This run uses the ASAP7 PDK with modified .lib files. The gates' delay, capacitance and power values were changed, so the results differ from those of the original ASAP7. The other PDK files (.lef, .gds, wire RC) are unchanged.

File: src/rtl/wbreg_bank.sv
// wbreg_bank - Wishbone-classic slave register bank.
//
// Provides NREGS read/write control registers with byte-lane write enables,
// a read-only status word, an interrupt pending (write-1-to-clear) / enable
// pair, programmable ack wait states and an error termination for unmapped
// word indices.
//
// Word map (w = wb_adr_i[AW-1:2]):
//   w <  NREGS      control register w (RW)
//   w == NREGS      status (RO, sampled from sts_i; writes acked and dropped)
//   w == NREGS+1    irq pending (read value, write-1-to-clear)
//   w == NREGS+2    irq enable (RW)
//   otherwise       error termination
//
// Ports:
//   wb_clk_i        clock
//   arst_i          asynchronous reset, active-low
//   wb_rst_i        synchronous reset, active-high
//   wb_adr_i        byte address, bits [1:0] ignored
//   wb_dat_i/o      write / read data (read data valid while wb_ack_o)
//   wb_sel_i        byte-lane select for writes
//   wb_we_i, wb_stb_i, wb_cyc_i   bus request
//   wb_ack_o        normal termination pulse
//   wb_err_o        error termination pulse
//   ctrl_o          control registers, reg k at [k*DW +: DW]
//   sts_i           status word
//   irq_ev_i        per-bit event pulses that set pending bits
//   irq_o           registered OR of (pending & enable)
//
// state    | meaning
// IDLE     | no transfer in progress, waiting for cyc&stb
// WAITING  | request seen, burning WAIT wait cycles
// RESP     | ack or err driven for one cycle, write commits at end

module wbreg_bank #(
  parameter int              NREGS   = 8,
  parameter int              DW      = 32,
  parameter int              AW      = 6,
  parameter int              WAIT    = 0,
  parameter logic [DW-1:0]   RST_VAL = '0
) (
  input  logic                wb_clk_i,
  input  logic                arst_i,
  input  logic                wb_rst_i,
  input  logic [AW-1:0]       wb_adr_i,
  input  logic [DW-1:0]       wb_dat_i,
  output logic [DW-1:0]       wb_dat_o,
  input  logic [DW/8-1:0]     wb_sel_i,
  input  logic                wb_we_i,
  input  logic                wb_stb_i,
  input  logic                wb_cyc_i,
  output logic                wb_ack_o,
  output logic                wb_err_o,
  output logic [NREGS*DW-1:0] ctrl_o,
  input  logic [DW-1:0]       sts_i,
  input  logic [DW-1:0]       irq_ev_i,
  output logic                irq_o
);

  localparam int              WI      = AW - 2;
  localparam int              NB      = DW / 8;
  localparam logic [WI-1:0]   IDX_STS = WI'(NREGS);
  localparam logic [WI-1:0]   IDX_PND = WI'(NREGS + 1);
  localparam logic [WI-1:0]   IDX_EN  = WI'(NREGS + 2);
  localparam logic [2:0]      WAIT_M1 = (WAIT > 0) ? 3'(WAIT - 1) : 3'd0;

  typedef enum logic [1:0] {
    ST_IDLE    = 2'd0,
    ST_WAITING = 2'd1,
    ST_RESP    = 2'd2
  } state_t;

  state_t              state_q, state_d;
  logic [2:0]          cnt_q, cnt_d;
  logic                enter_resp;

  logic                req;
  logic [WI-1:0]       word;
  logic                hit_ctrl, hit_sts, hit_pend, hit_en, mapped;
  logic [DW-1:0]       lane_mask;
  logic [DW-1:0]       rd_data;
  logic [DW-1:0]       w1c_mask;
  logic                wr_commit;

  logic [NREGS*DW-1:0] ctrl_q;
  logic [DW-1:0]       pend_q, en_q, dat_q;
  logic                ack_q, err_q, irq_q;

  // Byte-offset bits are not part of the word decode.
  logic [1:0]          unused_adr;
  assign unused_adr = wb_adr_i[1:0];

  assign req  = wb_cyc_i & wb_stb_i;
  assign word = wb_adr_i[AW-1:2];

  assign hit_ctrl = (word < IDX_STS);
  assign hit_sts  = (word == IDX_STS);
  assign hit_pend = (word == IDX_PND);
  assign hit_en   = (word == IDX_EN);
  assign mapped   = hit_ctrl | hit_sts | hit_pend | hit_en;

  always_comb begin
    lane_mask = '0;
    for (int b = 0; b < NB; b++) begin
      lane_mask[b*8 +: 8] = {8{wb_sel_i[b]}};
    end
  end

  always_comb begin
    rd_data = '0;
    if (hit_ctrl) begin
      for (int k = 0; k < NREGS; k++) begin
        if (word == WI'(k)) rd_data = ctrl_q[k*DW +: DW];
      end
    end else if (hit_sts) begin
      rd_data = sts_i;
    end else if (hit_pend) begin
      rd_data = pend_q;
    end else if (hit_en) begin
      rd_data = en_q;
    end
  end

  // ack_q is only set for mapped words, so it doubles as the "mapped"
  // qualifier for the commit in RESP.
  assign wr_commit = (state_q == ST_RESP) & ack_q & wb_we_i;
  assign w1c_mask  = (wr_commit & hit_pend) ? (wb_dat_i & lane_mask) : '0;

  always_ff @(posedge wb_clk_i or negedge arst_i) begin
    if (!arst_i) begin
      state_q <= ST_IDLE;
      cnt_q   <= 3'd0;
    end else if (wb_rst_i) begin
      state_q <= ST_IDLE;
      cnt_q   <= 3'd0;
    end else begin
      state_q <= state_d;
      cnt_q   <= cnt_d;
    end
  end

  always_comb begin
    state_d    = state_q;
    cnt_d      = cnt_q;
    enter_resp = 1'b0;
    case (state_q)
      ST_IDLE: begin
        if (req) begin
          if (WAIT == 0) begin
            state_d    = ST_RESP;
            enter_resp = 1'b1;
          end else begin
            state_d = ST_WAITING;
            cnt_d   = WAIT_M1;
          end
        end
      end
      ST_WAITING: begin
        // A master that withdraws mid-wait abandons the transfer silently.
        if (!req) begin
          state_d = ST_IDLE;
        end else if (cnt_q == 3'd0) begin
          state_d    = ST_RESP;
          enter_resp = 1'b1;
        end else begin
          cnt_d = cnt_q - 3'd1;
        end
      end
      ST_RESP: begin
        state_d = ST_IDLE;
      end
      default: begin
        state_d = ST_IDLE;
      end
    endcase
  end

  always_ff @(posedge wb_clk_i or negedge arst_i) begin
    if (!arst_i) begin
      ack_q  <= 1'b0;
      err_q  <= 1'b0;
      dat_q  <= '0;
      irq_q  <= 1'b0;
      ctrl_q <= {NREGS{RST_VAL}};
      pend_q <= '0;
      en_q   <= '0;
    end else if (wb_rst_i) begin
      ack_q  <= 1'b0;
      err_q  <= 1'b0;
      dat_q  <= '0;
      irq_q  <= 1'b0;
      ctrl_q <= {NREGS{RST_VAL}};
      pend_q <= '0;
      en_q   <= '0;
    end else begin
      ack_q <= enter_resp & mapped;
      err_q <= enter_resp & ~mapped;
      if (enter_resp) dat_q <= rd_data;
      // Events are OR-ed in after the clear so a coincident event wins.
      pend_q <= (pend_q & ~w1c_mask) | irq_ev_i;
      irq_q  <= |(pend_q & en_q);
      if (wr_commit && hit_en) begin
        en_q <= (en_q & ~lane_mask) | (wb_dat_i & lane_mask);
      end
      for (int k = 0; k < NREGS; k++) begin
        if (wr_commit && hit_ctrl && (word == WI'(k))) begin
          ctrl_q[k*DW +: DW] <= (ctrl_q[k*DW +: DW] & ~lane_mask) |
                                (wb_dat_i & lane_mask);
        end
      end
    end
  end

  assign wb_ack_o = ack_q;
  assign wb_err_o = err_q;
  assign wb_dat_o = dat_q;
  assign ctrl_o   = ctrl_q;
  assign irq_o    = irq_q;

endmodule

File: config.mk
export PLATFORM = asap7
export DESIGN_NAME = wbreg_bank
export DESIGN_NICKNAME = d
export VERILOG_FILES = /design/src/rtl/wbreg_bank.sv
export SDC_FILE = /design/constraint.sdc
export NUM_CORES = 1
export LEC_CHECK = 0
export CAP_MARGIN = 40
export CORE_MARGIN = 1
export CORE_UTILIZATION = 35
export CORNER = TC
export DETAILED_ROUTE_END_ITERATION = 10
export DONT_BUFFER_PORTS = 1
export MAX_ROUTING_LAYER = M5
export PLACE_DENSITY = 0.49
export SLEW_MARGIN = 25
export SYNTH_ARGS = -nofsm -noshare
export SYNTH_HDL_FRONTEND = slang
export SYNTH_SLANG_ARGS = --single-unit
export TC_NLDM_LIB_FILES = /design/modified/asap7sc7p5t_AO_RVT_TT_nldm_211120.lib /design/modified/asap7sc7p5t_INVBUF_RVT_TT_nldm_220122.lib /design/modified/asap7sc7p5t_OA_RVT_TT_nldm_211120.lib /design/modified/asap7sc7p5t_SIMPLE_RVT_TT_nldm_211120.lib /design/modified/asap7sc7p5t_SEQ_RVT_TT_nldm_220123.lib
export TNS_END_PERCENT = 30
File: constraint.sdc
# times in ps, capacitances in fF
create_clock -name wb_clk_i -period 310 [get_ports wb_clk_i]
set_clock_uncertainty 20 [all_clocks]
set_input_delay 93 -clock wb_clk_i [delete_from_list [all_inputs] [get_ports wb_clk_i]]
set_output_delay 93 -clock wb_clk_i [all_outputs]
set_load 0.5 [all_outputs]
File: asap7_excerpts/config.mk
# From asap7/config.mk (excerpt)
# A value set with ?= is a default, which the design's own settings replace.
export DONT_USE_CELLS          = *x1p*_ASAP7* *xp*_ASAP7*
export DONT_USE_CELLS          += SDF* ICG*
export MIN_ROUTING_LAYER       ?= M2
export MIN_CLK_ROUTING_LAYER   ?= M4
export MAX_ROUTING_LAYER       ?= M7
File: asap7_excerpts/tech.lef
# From asap7/lef/asap7_tech_1x_201209.lef (excerpt)
LAYER M2
  TYPE ROUTING ;
  DIRECTION HORIZONTAL ;
  WIDTH 0.018 ;
  PITCH 0.045 0.036 ;
END M2
LAYER M3
  TYPE ROUTING ;
  DIRECTION VERTICAL ;
  PITCH 0.036 ;
  WIDTH 0.018 ;
END M3
LAYER M4
  TYPE ROUTING ;
  DIRECTION HORIZONTAL ;
  PITCH 0.048 ;
  WIDTH 0.024 ;
END M4
LAYER M5
  TYPE ROUTING ;
  DIRECTION VERTICAL ;
  PITCH 0.048 ;
  WIDTH 0.024 ;
END M5
LAYER M6
  TYPE ROUTING ;
  DIRECTION HORIZONTAL ;
  PITCH 0.064 ;
  WIDTH 0.032 ;
END M6
LAYER M7
  TYPE ROUTING ;
  DIRECTION VERTICAL ;
  PITCH 0.064 ;
  WIDTH 0.032 ;
  TYPE ROUTING ;
  DIRECTION VERTICAL ;
END M7
# From asap7/lef/asap7sc7p5t_28_R_1x_220121a.lef (excerpt)
SITE asap7sc7p5t
  CLASS CORE ;
  SIZE 0.054 BY 0.270 ;
END asap7sc7p5t
File: asap7_excerpts/setRC.tcl
# From asap7/setRC.tcl (excerpt)
# kohm/um and fF/um, for estimates until the routed wires are extracted.
set_layer_rc -layer M2 -resistance 4.62311E-02 -capacitance 1.84542E-01
set_layer_rc -layer M3 -resistance 3.63251E-02 -capacitance 1.53955E-01
set_layer_rc -layer M4 -resistance 2.03083E-02 -capacitance 1.89434E-01
set_layer_rc -layer M5 -resistance 1.93005E-02 -capacitance 1.71593E-01
set_layer_rc -layer M6 -resistance 1.18619E-02 -capacitance 1.76146E-01
set_layer_rc -layer M7 -resistance 1.25311E-02 -capacitance 1.47030E-01
set_wire_rc -signal -resistance 3.23151E-02 -capacitance 1.73323E-01
set_wire_rc -clock -resistance 5.13971E-02 -capacitance 1.44549E-01
File: asap7_excerpts/modified/cells.lib
/* modified .lib (not the original values) */
/* Excerpt of the modified library that the flow read. Cells: for some kinds of gate, the type with
   the most instances after synthesis. It also covers part of the worst setup path after synthesis.
   Delay tables are given for some arcs of that path, cut to the rows and columns near its slews and
   loads. Where several tables fit an arc's edges, the slowest sets its delay; tables that set no
   delay on this path are left out. Further tables are examples, with their first few index points
   only. Units and nominal conditions, the same in each file, are given once. Other cells,
   attributes and tables are omitted. */
/* /design/modified/asap7sc7p5t_AO_RVT_TT_nldm_211120.lib (modified) */
library (asap7sc7p5t_AO_RVT_TT_nldm_211120) {
  delay_model : table_lookup;
  capacitive_load_unit (1,ff);
  leakage_power_unit : "1pW";
  time_unit : "1ps";
  voltage_unit : "1V";
  nom_voltage : 0.7;
  lu_table_template (delay_template_7x7_x1) {
    variable_1 : input_net_transition;
    variable_2 : total_output_net_capacitance;
  }
  cell (AO21x1_ASAP7_75t_R) {
    area : 0.08748;
    leakage_power () {
      value : 75.2265;
    }
    pin (Y) {
      direction : output;
      function : "(A1 * A2) + (B)";
      timing () {
        related_pin : "A1";
        timing_sense : positive_unate;
        timing_type : combinational;
        cell_rise (delay_template_7x7_x1) {
          index_1 ("5, 10");
          index_2 ("0.72, 1.44");
          values ( \
            "12.9579, 15.5013", \
            "13.819, 16.361" \
          );
        }
      }
    }
    pin (A1) {
      direction : input;
      capacitance : 0.683911;
    }
    pin (A2) {
      direction : input;
      capacitance : 0.701125;
    }
    pin (B) {
      direction : input;
      capacitance : 0.702007;
    }
  }
}
/* /design/modified/asap7sc7p5t_INVBUF_RVT_TT_nldm_220122.lib (modified) */
library (asap7sc7p5t_INVBUF_RVT_TT_nldm_211120) {
  lu_table_template (delay_template_7x7_x1) {
    variable_1 : input_net_transition;
    variable_2 : total_output_net_capacitance;
  }
  power_lut_template (power_template_7x7_x1) {
    variable_1 : input_transition_time;
    variable_2 : total_output_net_capacitance;
  }
  cell (BUFx2_ASAP7_75t_R) {
    area : 0.0729;
    leakage_power () {
      value : 83.2199;
    }
    pin (Y) {
      direction : output;
      function : "A";
      timing () {
        related_pin : "A";
        timing_sense : positive_unate;
        timing_type : combinational;
        cell_fall (delay_template_7x7_x1) {
          index_1 ("10, 20, 40");
          index_2 ("2.88, 5.76, 11.52");
          values ( \
            "20.67, 25.3544, 33.9685", \
            "23.869, 28.4938, 37.1986", \
            "29.7452, 34.4481, 43.0968" \
          );
        }
      }
    }
    pin (A) {
      direction : input;
      capacitance : 0.646478;
    }
  }
  cell (BUFx3_ASAP7_75t_R) {
    area : 0.08748;
    pin (Y) {
      direction : output;
      function : "A";
      timing () {
        related_pin : "A";
        timing_sense : positive_unate;
        timing_type : combinational;
        cell_fall (delay_template_7x7_x1) {
          index_1 ("10, 20");
          index_2 ("11.52, 23.04");
          values ( \
            "27.5866, 38.8873", \
            "30.6837, 41.974" \
          );
        }
      }
    }
    pin (A) {
      direction : input;
      capacitance : 0.761804;
    }
  }
  cell (INVx1_ASAP7_75t_R) {
    area : 0.04374;
    leakage_power () {
      value : 40.927;
    }
    pin (Y) {
      direction : output;
      function : "!A";
      timing () {
        related_pin : "A";
        timing_sense : negative_unate;
        timing_type : combinational;
        cell_rise (delay_template_7x7_x1) {
          index_1 ("5, 10, 20");
          index_2 ("0.72, 1.44, 2.88");
          values ( \
            "5.38758, 7.67618, 12.1489", \
            "6.7855, 9.0604, 13.5041", \
            "9.0427, 11.9095, 16.5084" \
          );
        }
      }
      internal_power () {
        related_pin : "A";
        rise_power (power_template_7x7_x1) {
          index_1 ("5, 10");
          index_2 ("0.72, 1.44, 2.88");
          values ( \
            "0.0729456, 0.0748542, 0.0761436", \
            "0.0697422, 0.0715428, 0.0720942" \
          );
        }
      }
    }
    pin (A) {
      direction : input;
      capacitance : 0.675722;
    }
  }
}
/* /design/modified/asap7sc7p5t_OA_RVT_TT_nldm_211120.lib (modified) */
library (asap7sc7p5t_OA_RVT_TT_nldm_211120) {
  lu_table_template (delay_template_7x7_x1) {
    variable_1 : input_net_transition;
    variable_2 : total_output_net_capacitance;
  }
  power_lut_template (power_template_7x7_x1) {
    variable_1 : input_transition_time;
    variable_2 : total_output_net_capacitance;
  }
  cell (OAI22x1_ASAP7_75t_R) {
    area : 0.1458;
    leakage_power () {
      value : 82.6937;
    }
    pin (Y) {
      direction : output;
      function : "(!A1 * !A2) + (!B1 * !B2)";
      timing () {
        related_pin : "A2";
        timing_sense : negative_unate;
        timing_type : combinational;
        when : "(!A1 * B1 * !B2)";
        cell_rise (delay_template_7x7_x1) {
          index_1 ("10, 20, 40, 80");
          index_2 ("0.72, 1.44, 2.88");
          values ( \
            "9.22001, 11.6107, 16.2271", \
            "11.6004, 14.0908, 18.6844", \
            "14.8837, 18.267, 23.8522", \
            "19.5783, 23.9457, 31.3716" \
          );
        }
      }
      internal_power () {
        related_pin : "B2";
        when : "(!A1 * A2 * !B1)";
        rise_power (power_template_7x7_x1) {
          index_1 ("5, 10");
          index_2 ("0.72, 1.44");
          values ( \
            "0.325448, 0.326159", \
            "0.320296, 0.32042" \
          );
        }
      }
    }
    pin (A1) {
      direction : input;
      capacitance : 1.11308;
    }
    pin (A2) {
      direction : input;
      capacitance : 1.25653;
    }
    pin (B1) {
      direction : input;
      capacitance : 1.0179;
    }
    pin (B2) {
      direction : input;
      capacitance : 1.16666;
    }
  }
}
/* /design/modified/asap7sc7p5t_SIMPLE_RVT_TT_nldm_211120.lib (modified) */
library (asap7sc7p5t_SIMPLE_RVT_TT_nldm_211120) {
  lu_table_template (delay_template_7x7_x1) {
    variable_1 : input_net_transition;
    variable_2 : total_output_net_capacitance;
  }
  cell (AND2x2_ASAP7_75t_R) {
    area : 0.08748;
    leakage_power () {
      value : 80.8844;
    }
    pin (Y) {
      direction : output;
      function : "(A * B)";
      timing () {
        related_pin : "A";
        timing_sense : positive_unate;
        timing_type : combinational;
        cell_rise (delay_template_7x7_x1) {
          index_1 ("5, 10");
          index_2 ("1.44, 2.88");
          values ( \
            "10.7919, 12.7819", \
            "11.4646, 13.4486" \
          );
        }
      }
    }
    pin (A) {
      direction : input;
      capacitance : 0.497826;
    }
    pin (B) {
      direction : input;
      capacitance : 0.542112;
    }
  }
  cell (NAND2x1_ASAP7_75t_R) {
    area : 0.08748;
    leakage_power () {
      value : 50.1795;
    }
    pin (Y) {
      direction : output;
      function : "(!A) + (!B)";
      timing () {
        related_pin : "B";
        timing_sense : negative_unate;
        timing_type : combinational;
        cell_fall (delay_template_7x7_x1) {
          index_1 ("5, 10, 20");
          index_2 ("1.44, 2.88");
          values ( \
            "5.97524, 8.84663", \
            "7.0894, 9.946", \
            "9.04507, 12.2445" \
          );
        }
      }
    }
    pin (A) {
      direction : input;
      capacitance : 0.990183;
    }
    pin (B) {
      direction : input;
      capacitance : 0.990331;
    }
  }
  cell (NOR2x1_ASAP7_75t_R) {
    area : 0.08748;
    leakage_power () {
      value : 44.3139;
    }
    pin (Y) {
      direction : output;
      function : "(!A * !B)";
      timing () {
        related_pin : "A";
        timing_sense : negative_unate;
        timing_type : combinational;
        cell_rise (delay_template_7x7_x1) {
          index_1 ("5, 10");
          index_2 ("0.72, 1.44");
          values ( \
            "7.31197, 9.52236", \
            "8.49657, 10.7244" \
          );
        }
      }
    }
    pin (A) {
      direction : input;
      capacitance : 0.901224;
    }
    pin (B) {
      direction : input;
      capacitance : 0.915462;
    }
  }
  cell (OR2x2_ASAP7_75t_R) {
    area : 0.08748;
    pin (Y) {
      direction : output;
      function : "(A) + (B)";
      timing () {
        related_pin : "A";
        timing_sense : positive_unate;
        timing_type : combinational;
        cell_fall (delay_template_7x7_x1) {
          index_1 ("5, 10, 20, 40");
          index_2 ("1.44, 2.88, 5.76");
          values ( \
            "22.3601, 25.6565, 31.1056", \
            "23.6798, 26.9664, 32.4289", \
            "26.1786, 29.4672, 34.9261", \
            "30.6402, 33.9565, 39.4755" \
          );
        }
      }
    }
    pin (A) {
      direction : input;
      capacitance : 0.440844;
    }
    pin (B) {
      direction : input;
      capacitance : 0.453065;
    }
  }
  cell (OR3x1_ASAP7_75t_R) {
    area : 0.08748;
    leakage_power () {
      value : 61.2476;
    }
    pin (Y) {
      direction : output;
      function : "(A) + (B) + (C)";
      timing () {
        related_pin : "C";
        timing_sense : positive_unate;
        timing_type : combinational;
        cell_fall (delay_template_7x7_x1) {
          index_1 ("10, 20, 40");
          index_2 ("0.72, 1.44");
          values ( \
            "27.911, 31.364", \
            "29.916, 33.3641", \
            "33.4564, 36.9385" \
          );
        }
      }
    }
    pin (A) {
      direction : input;
      capacitance : 0.514613;
    }
    pin (B) {
      direction : input;
      capacitance : 0.481164;
    }
    pin (C) {
      direction : input;
      capacitance : 0.481413;
    }
  }
  cell (TIEHIx1_ASAP7_75t_R) {
    area : 0.04374;
    leakage_power () {
      value : 0.499795;
    }
    pin (H) {
      direction : output;
      function : "1";
    }
  }
}
/* /design/modified/asap7sc7p5t_SEQ_RVT_TT_nldm_220123.lib (modified) */
library (asap7sc7p5t_SEQ_RVT_TT_nldm_220123) {
  lu_table_template (delay_template_7x7) {
    variable_1 : input_net_transition;
    variable_2 : total_output_net_capacitance;
  }
  power_lut_template (passive_power_template_7x1) {
    variable_1 : input_transition_time;
  }
  cell (DFFASRHQNx1_ASAP7_75t_R) {
    area : 0.37908;
    leakage_power () {
      value : 196.217;
    }
    pin (QN) {
      direction : output;
      function : "IQN";
      timing () {
        related_pin : "CLK";
        timing_sense : non_unate;
        timing_type : rising_edge;
        cell_rise (delay_template_7x7) {
          index_1 ("5, 10, 20");
          index_2 ("0.72, 1.44, 2.88");
          values ( \
            "48.7217, 53.649, 61.7515", \
            "50.3602, 55.2858, 63.3939", \
            "53.5478, 58.4899, 66.5892" \
          );
        }
      }
    }
    pin (CLK) {
      direction : input;
      capacitance : 0.407351;
      internal_power () {
        when : "(!D * !RESETN * !SETN * !QN)";
        rise_power (passive_power_template_7x1) {
          index_1 ("5, 10");
          values ( \
            "0.18424, 0.182235" \
          );
        }
      }
    }
    pin (D) {
      direction : input;
      capacitance : 0.494278;
    }
    pin (RESETN) {
      direction : input;
      capacitance : 0.651015;
    }
    pin (SETN) {
      direction : input;
      capacitance : 0.949916;
    }
    ff (IQN,IQNN) {
      clear : "!SETN";
      clocked_on : "CLK";
      next_state : "!D";
      preset : "!RESETN";
    }
  }
}
Results with the modified .lib:
; ---- Yosys cells after proc, flatten, opt, wreduce, memory -nomap -nowiden
; Index checks and enable logic that the tools add are counted.
[op_classes]
n_lt_le_gt_ge = 1
add_sub_neg = 1
eq_ne = 15
n_reduce_logical = 28
mux = 43
n_bitwise = 34
[op_table]
columns = operator, n
row1 = 32-bit two-way mux, 26
row2 = 32-bit AND, 12
row3 = 32-bit bitwise OR, 10
row4 = 256-bit two-way mux, 1
row5 = 32-bit NOT, 2
row6 = 32-bit OR reduction, 1
row7 = 2-bit nonzero test, 12
row8 = 4-bit by 3-bit == test with 1-bit output (second input constant), 4
row9 = 4-bit == test (second input constant), 3
row10 = 3-bit two-way mux, 4
row11 = 1-bit logical AND, 10
row12 = 4-bit by 2-bit == test with 1-bit output (second input constant), 2
row13 = 2-bit two-way mux, 4
row14 = 1-bit AND, 6
row15 = 1-bit two-way mux, 6
row16 = 4-bit by 1-bit == test with 1-bit output (second input constant), 1
row17 = 4-bit logical NOT, 1
row18 = 4-bit less-than comparator (second input constant), 1
row19 = 4-bit != test (second input constant), 1
row20 = 2-bit one-hot mux with 2 select lines, 1
row21 = 3-bit logical NOT, 1
row22 = 3-bit != test (second input constant), 1
row23 = 1-bit bitwise OR, 3
row24 = 3-bit AND reduction, 1
row25 = other kinds (8), 8
[word_totals]
ff_bits = 360
out_inout_bits = 291
wordCells = 138

; ---- Depth between registers and ports, before layout
[depth]
depth_word = 12
ltp_mapped = 9

; ---- Worst setup path after synthesis
; No wires, ideal clock.
[synth_timing]
path_type = input -> register
from = input port wb_adr_i[2]
to = register ctrl_q[181], in the netlist ctrl_o[181]
arrival_ps = 259.1
setup_ps = 26.3
stages = 8
path_buffers = 4
setup_slack_ps = 4.7
cell_sequence = BUFx3 NAND2x1 BUFx6f OR2x2 OR3x1 BUFx2 BUFx3 OAI22x1
[synth_via]
elab_chain_len = 4
elab_cells_between_ends = 5
cone_classes = order compare: 1 / eq/ne: 1 / reduce/logical: 3
[synth_rtl]
columns = element, line_no
row1 = start: declaration, 45  ; input logic [AW-1:0] wb_adr_i,
row2 = 4-bit less-than comparator, 96  ; assign hit_ctrl = (word < IDX_STS);
row3 = 1-bit logical AND, 206  ; if (wr_commit && hit_ctrl && (word == WI'(k))) begin
row4 = 1-bit logical AND *, 206
row5 = 2-bit nonzero test (no line) *, -
row6 = end signal: assignment, 184  ; ctrl_q <= {NREGS{RST_VAL}};
row7 = end signal: assignment, 192  ; ctrl_q <= {NREGS{RST_VAL}};
row8 = end signal: indexed assignment, 207  ; ctrl_q[k*DW +: DW] <= (ctrl_q[k*DW +: DW] & ~lane_mask) |
row9 = end: declaration, 85  ; logic [NREGS*DW-1:0] ctrl_q;
; Mark *: on every way between the ends. The rest lies on a longest branch, timed or not.
; A chain may end at the register's enable or synchronous reset.

; ---- Worst setup path in the final report
[layout_timing]
from = register ctrl_q[194], in the netlist ctrl_o[194]
to = output port ctrl_o[194]
[layout_rtl]
columns = element, line_no
row1 = end: declaration, 54  ; output logic [NREGS*DW-1:0] ctrl_o,
; No word-level cell between the ends.

; ---- Use of the excerpt's cells after synthesis
[synth_cell_usage]
columns = lib_cell, n, total_area_um2
row1 = DFFASRHQNx1, 356, 134.952
row2 = OAI22x1, 354, 51.613
row3 = INVx1, 336, 14.697
row4 = BUFx2, 96, 6.998
row5 = AO21x1, 88, 7.698
row6 = NAND2x1, 58, 5.074
row7 = BUFx3, 38, 3.324
row8 = AND2x2, 35, 3.062
row9 = OR3x1, 30, 2.624
row10 = NOR2x1, 14, 1.225
row11 = OR2x2, 7, 0.612
row12 = TIEHIx1, 1, 0.044
row13 = types not in the excerpt (25), 294, 37.573
row14 = total, 1707, 269.497

; ---- Worst setup path after synthesis, arc by arc
; No wires, ideal clock.
[synth_launch]
path_type = input -> register
port_arrival_ps = 93.0
[synth_path_arcs]
columns = lib_cell, pins, edges, input_transition_ps, load_fF, arc_delay_ps, out_arrival_ps
row1 = BUFx3, A to Y, rise to rise, 0.0, 6.03, 18.3, 111.3
row2 = NAND2x1, B to Y, rise to fall, 19.4, 1.91, 10.0, 121.3
row3 = BUFx6f, A to Y, fall to fall, 12.1, 8.59, 20.1, 141.3
row4 = OR2x2, A to Y, fall to fall, 12.9, 1.24, 23.9, 165.3
row5 = OR3x1, C to Y, fall to fall, 10.1, 0.65, 27.6, 192.8
row6 = BUFx2, A to Y, fall to fall, 11.1, 4.32, 23.4, 216.2
row7 = BUFx3, A to Y, fall to fall, 16.9, 12.55, 30.7, 246.9
row8 = OAI22x1, A2 to Y, fall to rise, 28.7, 0.49, 12.1, 259.1
[synth_path_end]
arrival_ps = 259.1
required_ps = 263.7
setup_slack_ps = 4.7

Results with the modified .lib:
==> out/metrics.csv <==
metric;value;unit
Placer Congestion;0.682;
Max Clock Freq;3.46;GHz
flops & latches, synth;356;
Final ANT Viol Nets;0;
WP data required;197;ps
Fill cells;3849;
Clock Latency Late Sink;85;ps
WL M4;1450;µm
CTS tree;done;
Initial Util;35.3;%
Max transition margin;21.7;%
M2 WL;3950;µm
n_diodes;0;
worst-case clock buffer depth;3;
fin nets;2228;
largest area contributor in the netlist;DFFASRHQNx1;
FF-to-FF End;ctrl_o[159]$_DFFE_PN0P_;
hpwl dp;8330;µm
first-pass GRT wire length;14700;µm
number of detailed-route iterations in the first pass;4;
# hold bufs at CTS;36;
area growth from synthesis to layout;14.0;%
FP Rows;102;
routed vias/inst;9.09;
P_sw;725;µW
Worst path depth;1;
post-synthesis sequential area ratio;50.1;%
setup slack, reg-to-reg;29;ps
Synth Instances;1707;
Final Hold Viols;0;
Int Pwr;916;µW
Global Route Usage Sum;19.0;%
pwr/cell area;5340;nW/µm²
syn_area_per_cell;0.158;µm²
wire per inst;4.66;µm
crit path from;ctrl_o[194]$_DFFE_PN0P_;
DRC violations left;0;
max incr delay on CP;77;ps
reg2reg start;state_q[1]$_DFFE_PN0P_;
slowest CP cell;DFFASRHQNx1;
clock group share of total power;48.0;%
Die Area;885;µm²
largest net degree at the start of global routing;74;
Vias;21600;
placed cell area;297;µm²
delay-heaviest family, CP;flip-flops;
Synth top cells by count;DFFASRHQNx1 (356), OAI22x1 (354), INVx1 (336);
Worst Setup EP;ctrl_o[194];
TritonCTS buffer count;19;
final setup fails;0;
Worst-path clk slew;17;ps
Combinational Power Share;17.9;%
Worst Reg2Reg Path Length in Cells;6;
Arr. time, crit path;176;ps
post-route minimum period;289;ps
CP Class;reg -> out;
IO buf count;0;
Buf+Inv Stages, Crit Path;1;
status;complete, no violations;
fin. max-slew vios;0;
Synth Flop Type;DFFASRHQNx1;
critical path capture point type;output port;
count leader, synth;DFFASRHQNx1;
Die Ht;29.7;µm
Root Buffer;BUFx8;
grt ovf;0;
DRT iter0 DRCs;558;
share of the synthesized area in the top cell type;50.1;%
asr flop ratio synth;100;%
crit-path max FO;3;
CP cell instances;INVx1;
Sw Ratio;44.2;%
Cell variety after synth;37;
Worst Setup Start Kind;register;
Core Region;763;µm²
sequential share of power;34.1;%
WL final;11100;µm
Worst-Margin Slew;251;ps
Worst VDD drop;0.00366;V
top cells by area, synth;DFFASRHQNx1 (50%), OAI22x1 (19%), INVx1 (5.5%), AO21x1 (2.9%), BUFx2 (2.6%);
cts repair resizes;0;
Lkg Pwr;0.121;µW
Final Cell Area;307;µm²
vias in the first global route;17800;
Ports;403;
Synthesis Warnings;1;
Tcrit/Tclk final;93.1;%
Mapped Area;269;µm²
max cap viols;0;
share of cells above drive strength 1;17.9;%
htree depth;1;
Sink Count;356;
Worst Hold Class;in -> reg;
unrepaired setup endpoints after global routing;no;
wire length on M3;5250;µm
Die Wd;29.7;µm
power consumption;1640;µW
Setup Buffers After CTS;0;
==> placed cells by master, fill, tap and decap left out, types with 43 or more instances in the layout <==
cell type    synthesis  final
BUFx3               38     75
AO21x1              88     88
BUFx2               96     43
BUFx6f               5     65
DFFASRHQNx1        356    356
INVx1              336    336
TIEHIx1              1    356
OA21x2              51     51
NAND2x1             58     58
OAI22x1            354    354
AOI21x1             47     47
==> how the worst min path moves through the flow <==
| stage | startpoint | endpoint | slack [ps] | cells after the start |
|---|---|---|---|---|
| after floorplan | ctrl_o[185]$_DFFE_PN0P_ | ctrl_o[185]$_DFFE_PN0P_ | 31 | 1 |
| after global placement | ctrl_o[253]$_DFFE_PN0P_ | ctrl_o[253]$_DFFE_PN0P_ | 32 | 1 |
| after detailed placement | ctrl_o[220]$_DFFE_PN0P_ | ctrl_o[220]$_DFFE_PN0P_ | 32 | 1 |
| after CTS | irq_ev_i[7] | pend_q[7]$_DFF_PN0_ | 0.1 | 2 |
| after global routing | irq_ev_i[9] | pend_q[9]$_DFF_PN0_ | 0.3 | 2 |
| final | irq_ev_i[17] | pend_q[17]$_DFF_PN0_ | 5 | 2 |
==> cell families after synthesis <==
family / Yosys count / share of synthesized area [%]
buf+inv: 487 / 10.2
other cells: 1 / 0.0162
compound gates: 697 / 34.2
flops: 356 / 50.1
simple gates: 166 / 5.53
==> metrics by stage <==
stage	hold WS, ps	worst slack, ps	TNS, ps	std cells	util (%)
2_1_floorplan	30.9	4.66	0	2062	-
3_3_place_gp	31.9	-8.84	-236	2313	38.9
3_5_place_dp	32.4	-10.6	-267	2313	38.9
4_1_cts	0.116	17.2	0	2380	40.2
5_1_grt	0.338	14.9	0	2382	40.3
6_report	5.29	21.3	0	2382	40.3
==> state kept, by name, indices dropped and copies added, names as in the netlist <==
name	flops
wb_err_o	1
wb_dat_o	32
irq_o	1
state_q	1
pend_q	32
ctrl_o	256
en_q	32
wb_ack_o	1
==> power groups by stage <==
stage / Combinational [µW] / Clock, µW / Sequential (µW)
floorplan: 199 / 0 / 564
global placement: 280 / 0 / 572
detailed placement: 280 / 0 / 572
CTS: 288 / 786 / 560
global route: 305 / 823 / 559
finish: 294 / 787 / 559
==> area by class of cell <==
type / instances / area, µm² / area share (%)
Multi-Input combinational cell: 863 / 107 / 34.8
Clock inverter: 1 / 0.379 / 0.123
Tap cell: 256 / 7.46 / 2.43
Inverter: 340 / 15.0 / 4.87
Sequential cell: 356 / 135 / 43.9
Timing Repair Buffer: 180 / 19.8 / 6.45
Tie cell: 356 / 15.6 / 5.07
Clock buffer: 30 / 7.17 / 2.33
==> per-layer routing <==
metal / global-route usage [%] / vias to the layer above / part of all wire [%]
M3: 28.9 / 2039 / 47
M4: 5.92 / 294 / 13
M2: 33.2 / 12900 / 36
M5: 3.42 / 0 / 4.1
M1: - / 6458 / -
M6: - / 0 / 0
M7: - / - / 0
No activity file was read; power rests on OpenSTA's default activity.
